**config.mk**
```make
export PLATFORM = ihp-sg13g2
export DESIGN_NAME = jt900h_idxmem
export DESIGN_NICKNAME = d
export VERILOG_FILES = /design/src/rtl/jt900h_pkg.sv /design/src/rtl/jt900h_idxmem_lane.sv /design/src/rtl/jt900h_idxmem.sv
export SDC_FILE = /design/constraint.sdc
export NUM_CORES = 1
export LEC_CHECK = 0
export ABC_CLOCK_PERIOD_IN_PS = 1500
export BUFFER_PORTS_ARGS = -buffer_cell sg13g2_buf_2
export CORE_MARGIN = 18
export CORE_UTILIZATION = 54
export DETAILED_ROUTE_END_ITERATION = 10
export GPL_TIMING_DRIVEN = 1
export MAX_ROUTING_LAYER = Metal4
export PLACE_DENSITY = 0.82
export SYNTH_ARGS = -nofsm -noshare
export SYNTH_HDL_FRONTEND = slang
export SYNTH_SLANG_ARGS = --single-unit
```
**constraint.sdc**
```tcl
create_clock -name clk -period 1.5 [get_ports clk]
set_input_delay 0 -clock clk [delete_from_list [all_inputs] [get_ports clk]]
set_output_delay 0 -clock clk [all_outputs]
set_load 0.1 [all_outputs]
```
**src/rtl/jt900h_pkg.sv**
```systemverilog
// Shared definitions for the jt900h index-address memory sequencer:
// operand size codes, sequencer states and an operand byte picker.
package jt900h_pkg;

  localparam logic [1:0] SZ_BYTE = 2'd0;
  localparam logic [1:0] SZ_WORD = 2'd1;
  localparam logic [1:0] SZ_LONG = 2'd2;

  typedef enum logic [1:0] {
    ST_IDLE      = 2'd0,
    ST_WAIT_ADDR = 2'd1,
    ST_BEAT      = 2'd2,
    ST_DONE      = 2'd3
  } idxmem_st_e;

  function automatic logic [7:0] op_byte(input logic [31:0] w, input logic [1:0] sel);
    logic [7:0] b;
    case (sel)
      2'd0:    b = w[7:0];
      2'd1:    b = w[15:8];
      2'd2:    b = w[23:16];
      default: b = w[31:24];
    endcase
    return b;
  endfunction

endpackage

```
**src/rtl/jt900h_idxmem_lane.sv**
```systemverilog
// Combinational beat planner: for a given size, start-address parity and beat
// index, gives the lane enables, byte offset from the start address and first operand byte.
module jt900h_idxmem_lane
  import jt900h_pkg::*;
(
  input  logic [1:0] size,
  input  logic       a0,
  input  logic [1:0] bidx,
  output logic [1:0] be,
  output logic [1:0] off,
  output logic [1:0] sel,
  output logic       last
);

  always_comb begin
    be   = 2'b11;
    off  = 2'd0;
    sel  = 2'd0;
    last = 1'b1;
    if (size == SZ_BYTE) begin
      be = a0 ? 2'b10 : 2'b01;
    end else if (size == SZ_WORD) begin
      if (a0 && bidx == 2'd0) begin
        be   = 2'b10;
        last = 1'b0;
      end else if (a0) begin
        be  = 2'b01;
        off = 2'd1;
        sel = 2'd1;
      end
    end else if (!a0) begin
      // long (and the reserved code) on an even address: two full words
      if (bidx == 2'd0) begin
        last = 1'b0;
      end else begin
        off = 2'd2;
        sel = 2'd2;
      end
    end else begin
      case (bidx)
        2'd0: begin
          be   = 2'b10;
          last = 1'b0;
        end
        2'd1: begin
          off  = 2'd1;
          sel  = 2'd1;
          last = 1'b0;
        end
        default: begin
          be  = 2'b01;
          off = 2'd3;
          sel = 2'd3;
        end
      endcase
    end
  end

endmodule

```
**src/rtl/jt900h_idxmem.sv**
```systemverilog
// Operand read/write sequencer: turns an effective byte address and operand size
// into aligned beats on the 16-bit little-endian bus and reassembles read data.
module jt900h_idxmem
  import jt900h_pkg::*;
#(
  parameter int AW = 24
) (
  input  logic          clk,
  input  logic          rst_n,
  input  logic          cen,
  input  logic          start,
  input  logic          wr,
  input  logic [1:0]    size,
  input  logic [31:0]   wdata,
  input  logic          idx_ok,
  input  logic [AW-1:0] idx_addr,
  output logic          bus_req,
  output logic          bus_we,
  output logic [AW-2:0] bus_addr,
  output logic [1:0]    bus_be,
  output logic [15:0]   bus_dout,
  input  logic [15:0]   bus_din,
  input  logic          bus_ack,
  output logic [31:0]   rdata,
  output logic          busy,
  output logic          done
);

  idxmem_st_e    st_q, st_d;
  logic          wr_q, wr_d;
  logic [1:0]    size_q, size_d;
  logic [31:0]   wdata_q, wdata_d;
  logic [AW-1:0] addr_q, addr_d;
  logic [1:0]    bidx_q, bidx_d;
  logic [31:0]   rdata_q, rdata_d;

  logic [1:0]    lane_be, lane_off, lane_sel, hi_sel;
  logic          lane_last, in_beat;
  logic [AW-1:0] beat_addr;

  jt900h_idxmem_lane u_lane (
    .size (size_q),
    .a0   (addr_q[0]),
    .bidx (bidx_q),
    .be   (lane_be),
    .off  (lane_off),
    .sel  (lane_sel),
    .last (lane_last)
  );

  // With both lanes enabled the odd lane carries the following operand byte.
  assign hi_sel    = lane_be[0] ? lane_sel + 2'd1 : lane_sel;
  assign beat_addr = addr_q + {{(AW-2){1'b0}}, lane_off};
  assign in_beat   = (st_q == ST_BEAT);

  assign bus_req  = in_beat;
  assign bus_we   = in_beat & wr_q;
  assign bus_addr = in_beat ? beat_addr[AW-1:1] : '0;
  assign bus_be   = in_beat ? lane_be : 2'b00;
  assign bus_dout = {(bus_we && lane_be[1]) ? op_byte(wdata_q, hi_sel)   : 8'h00,
                     (bus_we && lane_be[0]) ? op_byte(wdata_q, lane_sel) : 8'h00};
  assign busy     = (st_q == ST_WAIT_ADDR) || (st_q == ST_BEAT);
  assign done     = (st_q == ST_DONE);
  assign rdata    = rdata_q;

  always_comb begin
    st_d    = st_q;
    wr_d    = wr_q;
    size_d  = size_q;
    wdata_d = wdata_q;
    addr_d  = addr_q;
    bidx_d  = bidx_q;
    rdata_d = rdata_q;
    if (cen) begin
      case (st_q)
        ST_IDLE: if (start) begin
          wr_d    = wr;
          size_d  = size;
          wdata_d = wdata;
          rdata_d = '0;
          bidx_d  = 2'd0;
          if (idx_ok) begin
            addr_d = idx_addr;
            st_d   = ST_BEAT;
          end else begin
            st_d = ST_WAIT_ADDR;
          end
        end
        ST_WAIT_ADDR: if (idx_ok) begin
          addr_d = idx_addr;
          st_d   = ST_BEAT;
        end
        ST_BEAT: if (bus_ack) begin
          if (!wr_q) begin
            for (int i = 0; i < 4; i++) begin
              if (lane_be[0] && lane_sel == 2'(i)) rdata_d[8*i +: 8] = bus_din[7:0];
              if (lane_be[1] && hi_sel == 2'(i))   rdata_d[8*i +: 8] = bus_din[15:8];
            end
          end
          if (lane_last) st_d = ST_DONE;
          else           bidx_d = bidx_q + 2'd1;
        end
        default: st_d = ST_IDLE;
      endcase
    end
  end

  always_ff @(posedge clk or negedge rst_n) begin
    if (!rst_n) begin
      st_q    <= ST_IDLE;
      wr_q    <= 1'b0;
      size_q  <= SZ_BYTE;
      wdata_q <= '0;
      addr_q  <= '0;
      bidx_q  <= 2'd0;
      rdata_q <= '0;
    end else begin
      st_q    <= st_d;
      wr_q    <= wr_d;
      size_q  <= size_d;
      wdata_q <= wdata_d;
      addr_q  <= addr_d;
      bidx_q  <= bidx_d;
      rdata_q <= rdata_d;
    end
  end

endmodule
```
Yosys cells after proc, flatten, opt, wreduce, memory -nomap -nowiden
Index checks and enable logic that the tools add are counted.
{ "totals": {"output_inout_bits": 77, "register_bits": 95, "wordCells": 115, "in_bits": 81} }
{ "classes": {"reduce_logical": 28, "add_sub_neg": 3, "bitwise": 1, "n_eq_ne": 21, "n_mux": 52} }
{ "ops": {"columns": ["op", "n"], "rows": [
  ["$mux W32", 3],
  ["$mux W8", 10],
  ["$pmux W32 S2", 1],
  ["$mux W24", 2],
  ["$pmux W24 S2", 1],
  ["$pmux W8 S3", 2],
  ["$mux W2", 21],
  ["$add A24 B2 Y24", 1],
  ["$reduce_and A6 Y1", 4],
  ["$mux W23", 1],
  ["$eq A2 B2 Y1 const B", 6],
  ["$ne A2 B2 Y1 const B", 6],
  ["$ne A3 B1 Y1 const B", 4],
  ["$pmux W2 S2", 3],
  ["$logic_and A1 B1 Y1", 11],
  ["$eq A2 B1 Y1 const B", 5],
  ["$logic_not A2 Y1", 5],
  ["$reduce_and A5 Y1", 2],
  ["$mux W1", 7],
  ["$pmux W2 S3", 1],
  ["$reduce_and A3 Y1", 2],
  ["$add A2 B1 Y2 const B", 2],
  ["$reduce_bool A2 Y1", 2],
  ["$reduce_or A2 Y1", 1],
  ["other kinds (2)", 2]
]} }

Logic depth before layout (Yosys ltp)
Gate-level depths: netlist (run 1).
{ "logic_depth": {"ltp_word": 13, "ltp_mapped": 9, "mapped_depth_nobuf": 5} }

Hierarchy
Synthesis (run 1) repeated with hierarchy kept, for this count alone.
{ "unflattened": {"hier_cells": 567, "area_unflattened_um2": 10122.2} }
{ "by_module_without_submodules": {"columns": ["mod", "cells_each", "n_inst", "area_each_um2", "seq_area_each_um2"], "rows": [
  ["jt900h_idxmem", 550, 1, 9977.0, 4653.9],
  ["jt900h_idxmem_lane", 17, 1, 145.2, 0.0]
]} }

Least setup slack after synthesis (run 1)
No wires, ideal clock.
{ "synth_timing": {"path_type": "register -> output", "startpoint": "register st_q[0]", "endpoint": "output port bus_dout[0]", "path_buffers": 2, "path_slack_ns": -0.641, "t_required_ns": 1.500, "arrival_ns": 2.141, "path_stages_with_launch": 7, "path_cell_list": "dfrbpq_1 -> buf_4 -> nand2b_1 -> buf_4 -> nor2_1 -> nand2_1 -> a21oi_1"} }
{ "synth_between": {"elab_chain_cells": 4} }
{ "synth_lines": {"columns": ["item", "line", "rtl"], "rows": [
  ["start: declaration", "jt900h_idxmem.sv:29", "idxmem_st_e st_q, st_d;"],
  ["start signal: assignment", "jt900h_idxmem.sv:118", "st_q <= st_d;"],
  ["$eq A2 B2 Y1", "jt900h_idxmem.sv:54", "assign in_beat = (st_q == ST_BEAT);"],
  ["$and A1 B1 Y1", "jt900h_idxmem.sv:57", "assign bus_we = in_beat & wr_q;"],
  ["net bus_we", "jt900h_idxmem.sv:18", "output logic bus_we,"],
  ["$logic_and A1 B1 Y1", "jt900h_idxmem.sv:61", "(bus_we && lane_be[0]) ? op_byte(wdata_q, lane_sel) : 8'h00};"],
  ["$mux W8", "jt900h_idxmem.sv:61", null],
  ["end: declaration", "jt900h_idxmem.sv:21", "output logic [15:0] bus_dout,"]
]} }
The timed path passes the listed nets, and every way through them passes these cells.

Worst setup path in the final report (run 1)
{ "layout_timing": {"startpoint": "register addr_q[11]", "endpoint": "output port bus_addr[16]"} }
{ "layout_between": {"elab_chain_cells": 2} }
{ "layout_lines": {"columns": ["item", "line", "rtl"], "rows": [
  ["start: declaration", "jt900h_idxmem.sv:33", "logic [AW-1:0] addr_q, addr_d;"],
  ["start signal: assignment", "jt900h_idxmem.sv:122", "addr_q <= addr_d;"],
  ["$add A24 B2 Y24", "jt900h_idxmem.sv:53", "assign beat_addr = addr_q + {{(AW-2){1'b0}}, lane_off};"],
  ["$mux W23", "jt900h_idxmem.sv:58", "assign bus_addr = in_beat ? beat_addr[AW-1:1] : '0;"],
  ["end: declaration", "jt900h_idxmem.sv:19", "output logic [AW-2:0] bus_addr,"]
]} }
No other way between the ends.

==> run summary, run 1 <==
slowest CP cell: and4_2
Startpoint Class: register
non-filler cells in the finished layout: 873
max-fanout violation count: 1
flop2flop setup slack: 10 ps
largest net degree at the start of global routing: 17
multi-input logic area: 4710 sq um
violated checks: fanout limit, setup timing
WL/cell: 37.2 um
Overflow after GRT: 0
FMAX: 0.603 GHz
worst hold path type: in -> reg
detailed-route via count: 6059
Mapped Cells: 555
vias per cell: 6.94
Die X: 170 um
hpwl dp: 18.9 mm
max-cap viol count: 0
RSZ-0062 raised after global routing: yes
unique cell type count in the Yosys netlist: 30
number of stages on the worst setup path: 7
syn nets: 636
placed insts: 736
Final WS setup: -158 ps
Max H-tree Level: 4
CTS buffer count: 17
CTS tree: done
Critical Path Start: addr_q[11]
number of tapcells: 0
commonest non-fill, non-tap cells in the layout: 123 x buf_2, 82 x mux2_1, 81 x dlygate4sd3_1, 81 x buf_1, 77 x dfrbpq_1
Synth-to-Final Area Change: 57.7%
Area after DPL: 12900 sq um
Worst-Margin Slew: 407 ps
status: complete, but fails checks
CP Capture Type: output pin
Logic pwr share: 54.6%
leakage power total: 358 nW
Mapped Area: 9750 sq um
Setup crit end: bus_addr[16]
final net count: 955
Root Buffer Master: buf_4
synth warn: 1
worst setup path class: reg -> out
#FFs+latches synth: 95
internal power: 0.00948 W
Total Power: 0.0160 W
Slew headroom: 83.8%
Req. time, crit path: 1500 ps
ANT cells: 0
die area: 29000 sq um
first-pass GRT wire length: 44.5 mm
1st-iter DRT viols: 596
sequential power share: 36.1%
Detailed Routing Iterations Pass 1: 5
worst hold slack: 205 ps
critical-path cell list: and4_1 > and4_2 > buf_8 > nand4_1 > xnor2_1 > nor2_2 > buf_16
total wire length: 32.4 mm
Clock Power Share: 9.2%
crit path DAT: 1660 ps
cell family with most CP delay: simple AND/OR/NAND/NOR gates
slowest cell delay on critical path: 250 ps
Tmin final: 1660 ps
Crit Path Max Fanout: 7
Psw: 0.00653 W
Worst R2R End: rdata[17]
number of cells on the worst reg-to-reg path: 6
CP bufs+invs: 2
Final Cycle Share: 111%
DRC Markers: 0
worst skew pair latency: 340 ps
RR Startpoint: st_q[1]
share of cells above drive strength 1: 32.1%
Avg Inst Size Synth: 17.6 sq um
Sw Ratio: 40.8%
antenna viol nets, final: 0
Seq/Total Area, Yosys: 47.7%
FF+latch area: 4690 sq um
Die Y: 170 um
clock-pin slew on the worst setup and hold paths: 40 ps
final hold vios: 0
initial antenna violation count: 0
final setup fails: 26
post-route cell area: 15400 sq um
commonest non-fill, non-tap cell in the layout: buf_2
Initial Utilization: 55.0%
Slew Limit Fails: 0
Core Area: 17700 sq um
gp weighted congestion: 0.694
Port Buf Inserts: 157
Global Route Usage Sum: 19.0%
io pins: 158
Setup Skew: 6.06 ps
Cell Rows: 35
CTS max path bufs: 2
fillers: 457
Num Clock Sinks: 95
PwrDens: 1040 nW/um^2
vias in the first global route: 5749
Peak VDD IR: 22.2 mV
tightest hold or removal path: stages:
cell           delay (ps)
dlygate4sd3_1         340
buf_2                  70
mux2_1                 80
state kept, by name, summed over array words and instances, names as in the netlist:
name,cells
bidx_q,2
size_q,2
wdata_q,32
wr_q,1
addr_q,24
st_q,2
rdata,32
synth_stat cells, drive strengths merged:
master	number	area [sq um]
nand3b	1	12.7
or3	1	12.7
and4	8	116
buf	49	515
and3	3	38.1
nand2b	4	36.3
inv	18	99.8
nand4	12	131
nor2b	3	27.2
nand3	27	245
a22oi	26	282
a221oi	1	14.5
and2	12	109
nor3	3	27.2
o21ai	33	299
a21oi	45	414
xor2	19	276
or2	4	36.3
nand2	57	414
or4	1	14.5
mux2	82	1490
dfrbpq	95	4650
nor2	30	218
a21o	18	229
xnor2	3	43.5
per-layer routing:
layer	global-route usage, %	routed length [um]
Metal5	-	0
Metal4	1.64	3970
Metal3	17.9	12200
Metal2	37.7	16300
timing repair:
item,in CTS,in global routing
pin swaps,16,36
setup endpoints to repair,36,76
setup buffers,24,16
hold buffers,81,0
gates resized for setup,54,47
hold endpoints to repair,94,0
worst min-delay path by stage:
| stage | slack [ps] | endpoint | from | depth (start not counted) |
|---|---|---|---|---|
| after CTS | 190 | addr_q[17] | idx_addr[17] | 4 |
| after global routing | 190 | wdata_q[12] | wdata[12] | 3 |
| after detailed placement | 160 | addr_q[17] | idx_addr[17] | 3 |
| after floorplan | 100 | addr_q[0] | rst_n | 0 |
| after global placement | 170 | addr_q[17] | idx_addr[17] | 3 |
| final | 210 | addr_q[18] | idx_addr[18] | 3 |
cell families (layout without fill, tap and decap cells):
logic type | after synthesis | after routing | synth area share, %
DFF | 95 | 95 | 47.7
buffers and inverters | 67 | 385 | 6.31
muxes | 82 | 82 | 15.3
xor gates and xnor gates | 22 | 22 | 3.27
AOI/OAI and AO/OA | 123 | 123 | 12.7
and+or+nand+nor | 166 | 166 | 14.7
power groups by stage:
stage | logic, W | clock network, W | registers (W)
finish | 0.00875 | 0.00148 | 0.00579
global route | 0.00905 | 0.00159 | 0.00586
CTS | 0.00781 | 0.00144 | 0.00566
detailed placement | 0.00726 | 0 | 0.00570
global placement | 0.00709 | 0 | 0.00564
floorplan | 0.00390 | 0 | 0.00653
final cells by class:
class	instances	share of cell area, %
multi-input cells	393	30.6
clock buffers	17	2.55
inverters	18	0.649
repair buffers	349	35.7
clock inverters	1	0.0354
flip-flops and latches	95	30.5
metrics by stage:
step	setup slack, ps	setup TNS, ps	util, %
finish	-158	-1840	86.8
global route	-230	-4490	86.8
CTS	-26.0	-117	84.5
detailed placement	65.6	0	72.6
global placement	192	0	72.6
floorplan	-0.702	-0.702	-
Note: power is estimated with default switching activity, not from simulation.
==> run 2, diff against run 1 <==
- ABC_CLOCK_PERIOD_IN_PS: 1500 -> 1900
- BUFFER_PORTS_ARGS: -buffer_cell sg13g2_buf_2 -> -buffer_cell sg13g2_buf_1
- SETUP_SLACK_MARGIN: unset -> 0.4
- clock period: 1.5 -> 1.9 ns (I/O delays scaled with it)
==> run summary, run 2 (synthesized netlist as in run 1, its figures left out) <==
sequential power share: 38.6% (+2.5 points)
worst hold path type: in -> reg
vias in the first global route: 5492 (-4.5%)
Clock Power Share: 9.7% (+0.5 points)
Core Area: 17700 sq um (unchanged)
hpwl dp: 18.0 mm (-4.4%)
final hold vios: 0 (unchanged)
non-filler cells in the finished layout: 871 (-0.23%)
total wire length: 28.5 mm (-12%)
Psw: 0.00484 W (-26%)
internal power: 0.00688 W (-27%)
1st-iter DRT viols: 492 (-17%)
final net count: 953 (-0.21%)
violated checks: fanout limit
Initial Utilization: 55.0% (unchanged)
Die X: 170 um (unchanged)
crit path DAT: 1600 ps (-60 ps)
Metal3 Usage GRT: 16.7% (-1.2 points)
io pins: 158 (unchanged)
die area: 29000 sq um (unchanged)
final setup fails: 0 (-100%)
RSZ-0062 raised after global routing: yes
Startpoint Class: register
Tmin final: 1600 ps
largest net degree at the start of global routing: 17 (unchanged)
Detailed Routing Iterations Pass 1: 5 (unchanged)
status: complete, but fails checks
critical-path cell list: buf_2 > o21ai_1 > o21ai_1 > buf_4 > nand4_1 > buf_2 > or3_1 > a21oi_2 > buf_8
vias per cell: 6.62 (-4.7%)
initial antenna violation count: 0 (unchanged)
Setup Skew: 8.56 ps (+2.50 ps)
Top Usage Layer GRT: Metal2
antenna viol nets, final: 0 (unchanged)
worst skew pair latency: 340 ps (about the same)
max-cap viol count: 0 (unchanged)
CTS tree: done
Sw Ratio: 41.3% (+0.49 points)
Logic pwr share: 51.7% (-2.9 points)
CTS buffer count: 17 (unchanged)
Synth-to-Final Area Change: 44.6%
gp weighted congestion: 0.704 (+1.5%)
number of tapcells: 0 (unchanged)
Slew Limit Fails: 0 (unchanged)
max-fanout violation count: 1 (unchanged)
FMAX: 0.625 GHz
clock-pin slew on the worst setup and hold paths: 40 ps (about the same)
share of cells above drive strength 1: 19.6% (-12 points)
worst setup path class: reg -> out
ANT cells: 0 (unchanged)
commonest non-fill, non-tap cell in the layout: buf_1
DRC Markers: 0 (unchanged)
Post-Place Setup Slack: 429 ps (+363 ps)
slowest cell delay on critical path: 210 ps (-40 ps)
Crit Path Max Fanout: 5 (-2)
Max H-tree Level: 4 (unchanged)
Total Power: 0.0117 W (-27%)
detailed-route via count: 5763 (-4.9%)
slowest CP cell: dfrbpq_2
Peak VDD IR: 12.3 mV (-45%)
WL/cell: 32.7 um (-12%)
CP Capture Type: output pin
CTS max path bufs: 2 (unchanged)
fillers: 614 (+34%)
Final Cycle Share: 84.3%
GR Metal2 Demand/Resource: 32.4% (-5.3 points)
Num Clock Sinks: 95 (unchanged)
Die Y: 170 um (unchanged)
leakage power total: 381 nW (+6.3%)
worst hold slack: 6.61 ps (-198 ps)
first-pass GRT wire length: 39.7 mm (-11%)
Cell Rows: 35 (unchanged)
Metal4 usage: 1.12% (-0.52 points)
commonest non-fill, non-tap cells in the layout: 186 x buf_1, 82 x mux2_1, 76 x dfrbpq_1, 76 x dlygate4sd3_1, 71 x buf_8
Port Buf Inserts: 157 (unchanged)
Slew headroom: 81.9% (-1.9 points)
Global Route Usage Sum: 16.7% (-2.2 points)
setup TNS: 0 ps (+1840 ps)
Root Buffer Master: buf_4
Final WS setup: 299 ps (+456 ps)
Overflow after GRT: 0 (unchanged)
PwrDens: 831 nW/um^2 (-20%)
Worst-Margin Slew: 454 ps (+46.4 ps)
Req. time, crit path: 1900 ps (+400 ps)
placed insts: 728 (-1.1%)
run 2: changes by cell type in the layout (fill, tap and decap cells not counted), moves of 2 or more:
cell / delta
dlygate4sd3_1: -5
and2_1: +2
or2_1: +2
buf_16: -43
nand2_2: -2
buf_2: -100
buf_4: +5
and2_2: -2
buf_8: +36
buf_1: +105
nand2_1: +2
or2_2: -2
run 2: path summary, 6_finish.rpt:
check,end,cells after the start,from,slack (ps)
max,bus_addr[22],9,bidx_q[0],300
min,rdata[15],4,bus_din[7],7
max reg2reg,rdata[10],10,bidx_q[1],470
min reg2reg,rdata[29],2,rdata[29],300
max in group asynchronous,rdata[3],5,rst_n,860
min in group asynchronous,wdata_q[10],2,rst_n,390
run 2: final cells by class:
cell class | count | area, sq um | share of cell area, %
clock buffers | 17 | 392 | 2.78
clock inverters | 1 | 5.44 | 0.0386
inverters | 18 | 99.8 | 0.708
multi-input cells | 393 | 4680 | 33.2
flip-flops and latches | 95 | 4690 | 33.3
repair buffers | 347 | 4230 | 30.0
run 2: worst max-delay path, delay by kind of cell, from the launching register on:
kind            cells  cell delay [ps]
simple gates        2              280
compound gates      3              280
flops               1              210
buf+inv             4              490
run 2: what timing repair did:
action / CTS / global route
resized for setup: 50 / 50
gates cloned: 0 / 0
setup buffers: 23 / 26
hold buffers: 75 / 1
pin swaps: 13 / 38
hold endpoints to repair: 71 / 1
endpoints found under the setup margin: 40 / 89
run 2: through the flow:
step	area (sq um)	util, %
3_5_place_dp	11600	65.5
6_report	14100	79.6
3_3_place_gp	11600	65.5
5_1_grt	14100	79.6
4_1_cts	13600	76.8
2_1_floorplan	9840	-
run 2: per-layer routing:
| metal | wire length (um) | part of all wire (%) |
|---|---|---|
| Metal5 | 0 | 0 |
| Metal4 | 2530 | 8.9 |
| Metal3 | 11100 | 39 |
| Metal2 | 14900 | 52 |
run 2: power groups by stage:
stage,Combinational [W],Sequential (W),Clock [W]
2_1_floorplan,0.00308,0.00515,0
3_3_place_gp,0.00491,0.00445,0
3_5_place_dp,0.00501,0.00450,0
4_1_cts,0.00545,0.00447,0.00114
5_1_grt,0.00633,0.00459,0.00123
6_report,0.00606,0.00452,0.00114
==> run 3, diff against run 2 <==
- ABC_CLOCK_PERIOD_IN_PS: 1900 -> 1600
- clock period: 1.9 -> 1.6 ns (I/O delays scaled with it)
==> run summary, run 3 (synthesized netlist as in run 1, its figures left out) <==
status: complete, but fails checks
violated checks: fanout limit
io pins: 158 (unchanged)
detailed-route via count: 5957 (+3.4%)
Worst-Margin Slew: 447 ps (-6.42 ps)
slowest cell delay on critical path: 210 ps (about the same)
Req. time, crit path: 1600 ps (-300 ps)
Post-Place Setup Slack: 190 ps (-238 ps)
Cell Rows: 35 (unchanged)
RSZ-0062 raised after global routing: yes
largest net degree at the start of global routing: 17 (unchanged)
Crit Path Max Fanout: 5 (unchanged)
GR Metal2 Demand/Resource: 34.3% (+1.9 points)
Final WS setup: 24.6 ps (-274 ps)
max-cap viol count: 0 (unchanged)
DRC Markers: 0 (unchanged)
Die X: 170 um (unchanged)
multi-input logic area: 4820 sq um (+2.9%)
Top Usage Layer GRT: Metal2
Slew headroom: 82.2% (+0.26 points)
leakage power total: 356 nW (-6.5%)
Overflow after GRT: 0 (unchanged)
slowest CP cell: dfrbpq_2
CTS tree: done
commonest non-fill, non-tap cell in the layout: buf_1
worst hold path type: in -> reg
WL/cell: 33.5 um (+2.3%)
worst setup path class: reg -> out
max-fanout violation count: 1 (unchanged)
clock-pin slew on the worst setup and hold paths: 40 ps (about the same)
commonest non-fill, non-tap cells in the layout: 201 x buf_1, 82 x mux2_1, 80 x buf_8, 80 x dlygate4sd3_1, 75 x dfrbpq_1
gp weighted congestion: 0.752 (+6.8%)
share of cells above drive strength 1: 24.5% (+4.9 points)
Num Clock Sinks: 95 (unchanged)
die area: 29000 sq um (unchanged)
Synth-to-Final Area Change: 51.9%
Initial Utilization: 55.0% (unchanged)
Startpoint Class: register
PwrDens: 988 nW/um^2 (+19%)
first-pass GRT wire length: 42.1 mm (+6.3%)
cell family with most CP delay: buffers and inverters
Global Route Usage Sum: 17.7% (+1.0 points)
Core Area: 17700 sq um (unchanged)
Peak VDD IR: 10.5 mV (-14%)
non-filler cells in the finished layout: 909 (+4.4%)
Total Power: 0.0146 W (+25%)
final net count: 979 (+2.7%)
Tmin final: 1580 ps
Port Buf Inserts: 157 (unchanged)
final hold vios: 0 (unchanged)
initial antenna violation count: 0 (unchanged)
worst skew pair latency: 340 ps (about the same)
ANT cells: 0 (unchanged)
crit path DAT: 1580 ps (-20 ps)
Die Y: 170 um (unchanged)
vias per cell: 6.55 (-0.95%)
CTS buffer count: 17 (unchanged)
CP Capture Type: output pin
Metal4 usage: 0.552% (-0.57 points)
placed insts: 732 (+0.55%)
hpwl dp: 18.5 mm (+2.6%)
Root Buffer Master: buf_4
Detailed Routing Iterations Pass 1: 4 (-1)
Setup Skew: 7.85 ps (-0.710 ps)
fillers: 523 (-15%)
number of tapcells: 0 (unchanged)
CTS max path bufs: 2 (unchanged)
FF+latch area: 4690 sq um (about the same)
final setup fails: 0 (unchanged)
fin util: 83.6% (+4.1 points)
antenna viol nets, final: 0 (unchanged)
Slew Limit Fails: 0 (unchanged)
Metal3 Usage GRT: 18.2% (+1.5 points)
Max H-tree Level: 4 (unchanged)
CP bufs+invs: 4 (unchanged)
1st-iter DRT viols: 508 (+3.3%)
critical-path cell list: buf_1 > o21ai_1 > o21ai_1 > buf_2 > buf_8 > nand4_1 > xnor2_1 > nor2_2 > buf_8
FMAX: 0.635 GHz
Final Cycle Share: 98.5%
total wire length: 30.4 mm (+6.8%)
vias in the first global route: 5689 (+3.6%)
run 3: power by group:
group / switching [W] / internal, W
sequential: 0.000622 / 0.00475
combinational: 0.00472 / 0.00306
clock: 0.000656 / 0.000841
total: 0.00599 / 0.00865
run 3: what timing repair did:
action	4_1_cts	5_1_grt
hold endpoints to repair	83	0
pin swaps	52	47
setup endpoints to repair	113	120
gates resized for setup	101	55
hold buffers	80	0
setup buffers	47	20
run 3: path summary, 6_finish.rpt:
| path | startpoint | end | slack (ps) | cells after the start |
|---|---|---|---|---|
| worst max-delay path | bidx_q[0] | bus_addr[16] | 20 | 9 |
| worst min-delay path | wdata[21] | wdata_q[21] | 220 | 3 |
| worst max register to register | bidx_q[0] | rdata[20] | 140 | 10 |
| worst min register to register | rdata[26] | rdata[26] | 300 | 2 |
| max in group asynchronous | rst_n | addr_q[15] | 690 | 4 |
| min in group asynchronous | rst_n | wdata_q[10] | 370 | 2 |
run 3: tightest hold or removal path: cells and delay by family:
family	cells	cell delay, ps
multiplexers	1	80
buffers and inverters	2	420
run 3: final cells by class:
cell class / instances / share of cell area (%)
Multi-Input combinational cell: 393 / 32.5
Timing Repair Buffer: 373 / 31.9
Inverter: 18 / 0.710
Clock inverter: 1 / 0.0367
Clock buffer: 29 / 3.23
Sequential cell: 95 / 31.7
run 3: layer usage:
metal	vias up	share of wire [%]	wire length (um)
Metal2	2850	52	15800
Metal1	2718	-	-
Metal5	-	0	0
Metal3	389	40	12100
Metal4	0	8.5	2590
run 3: per-stage QoR:
stage,hold slack [ps],TNS (ps),cell area [sq um]
final,217,0,14800
after global routing,199,-191,14800
after CTS,199,0,14400
after detailed placement,162,0,11700
after global placement,160,0,11700
after floorplan,95.6,0,10000
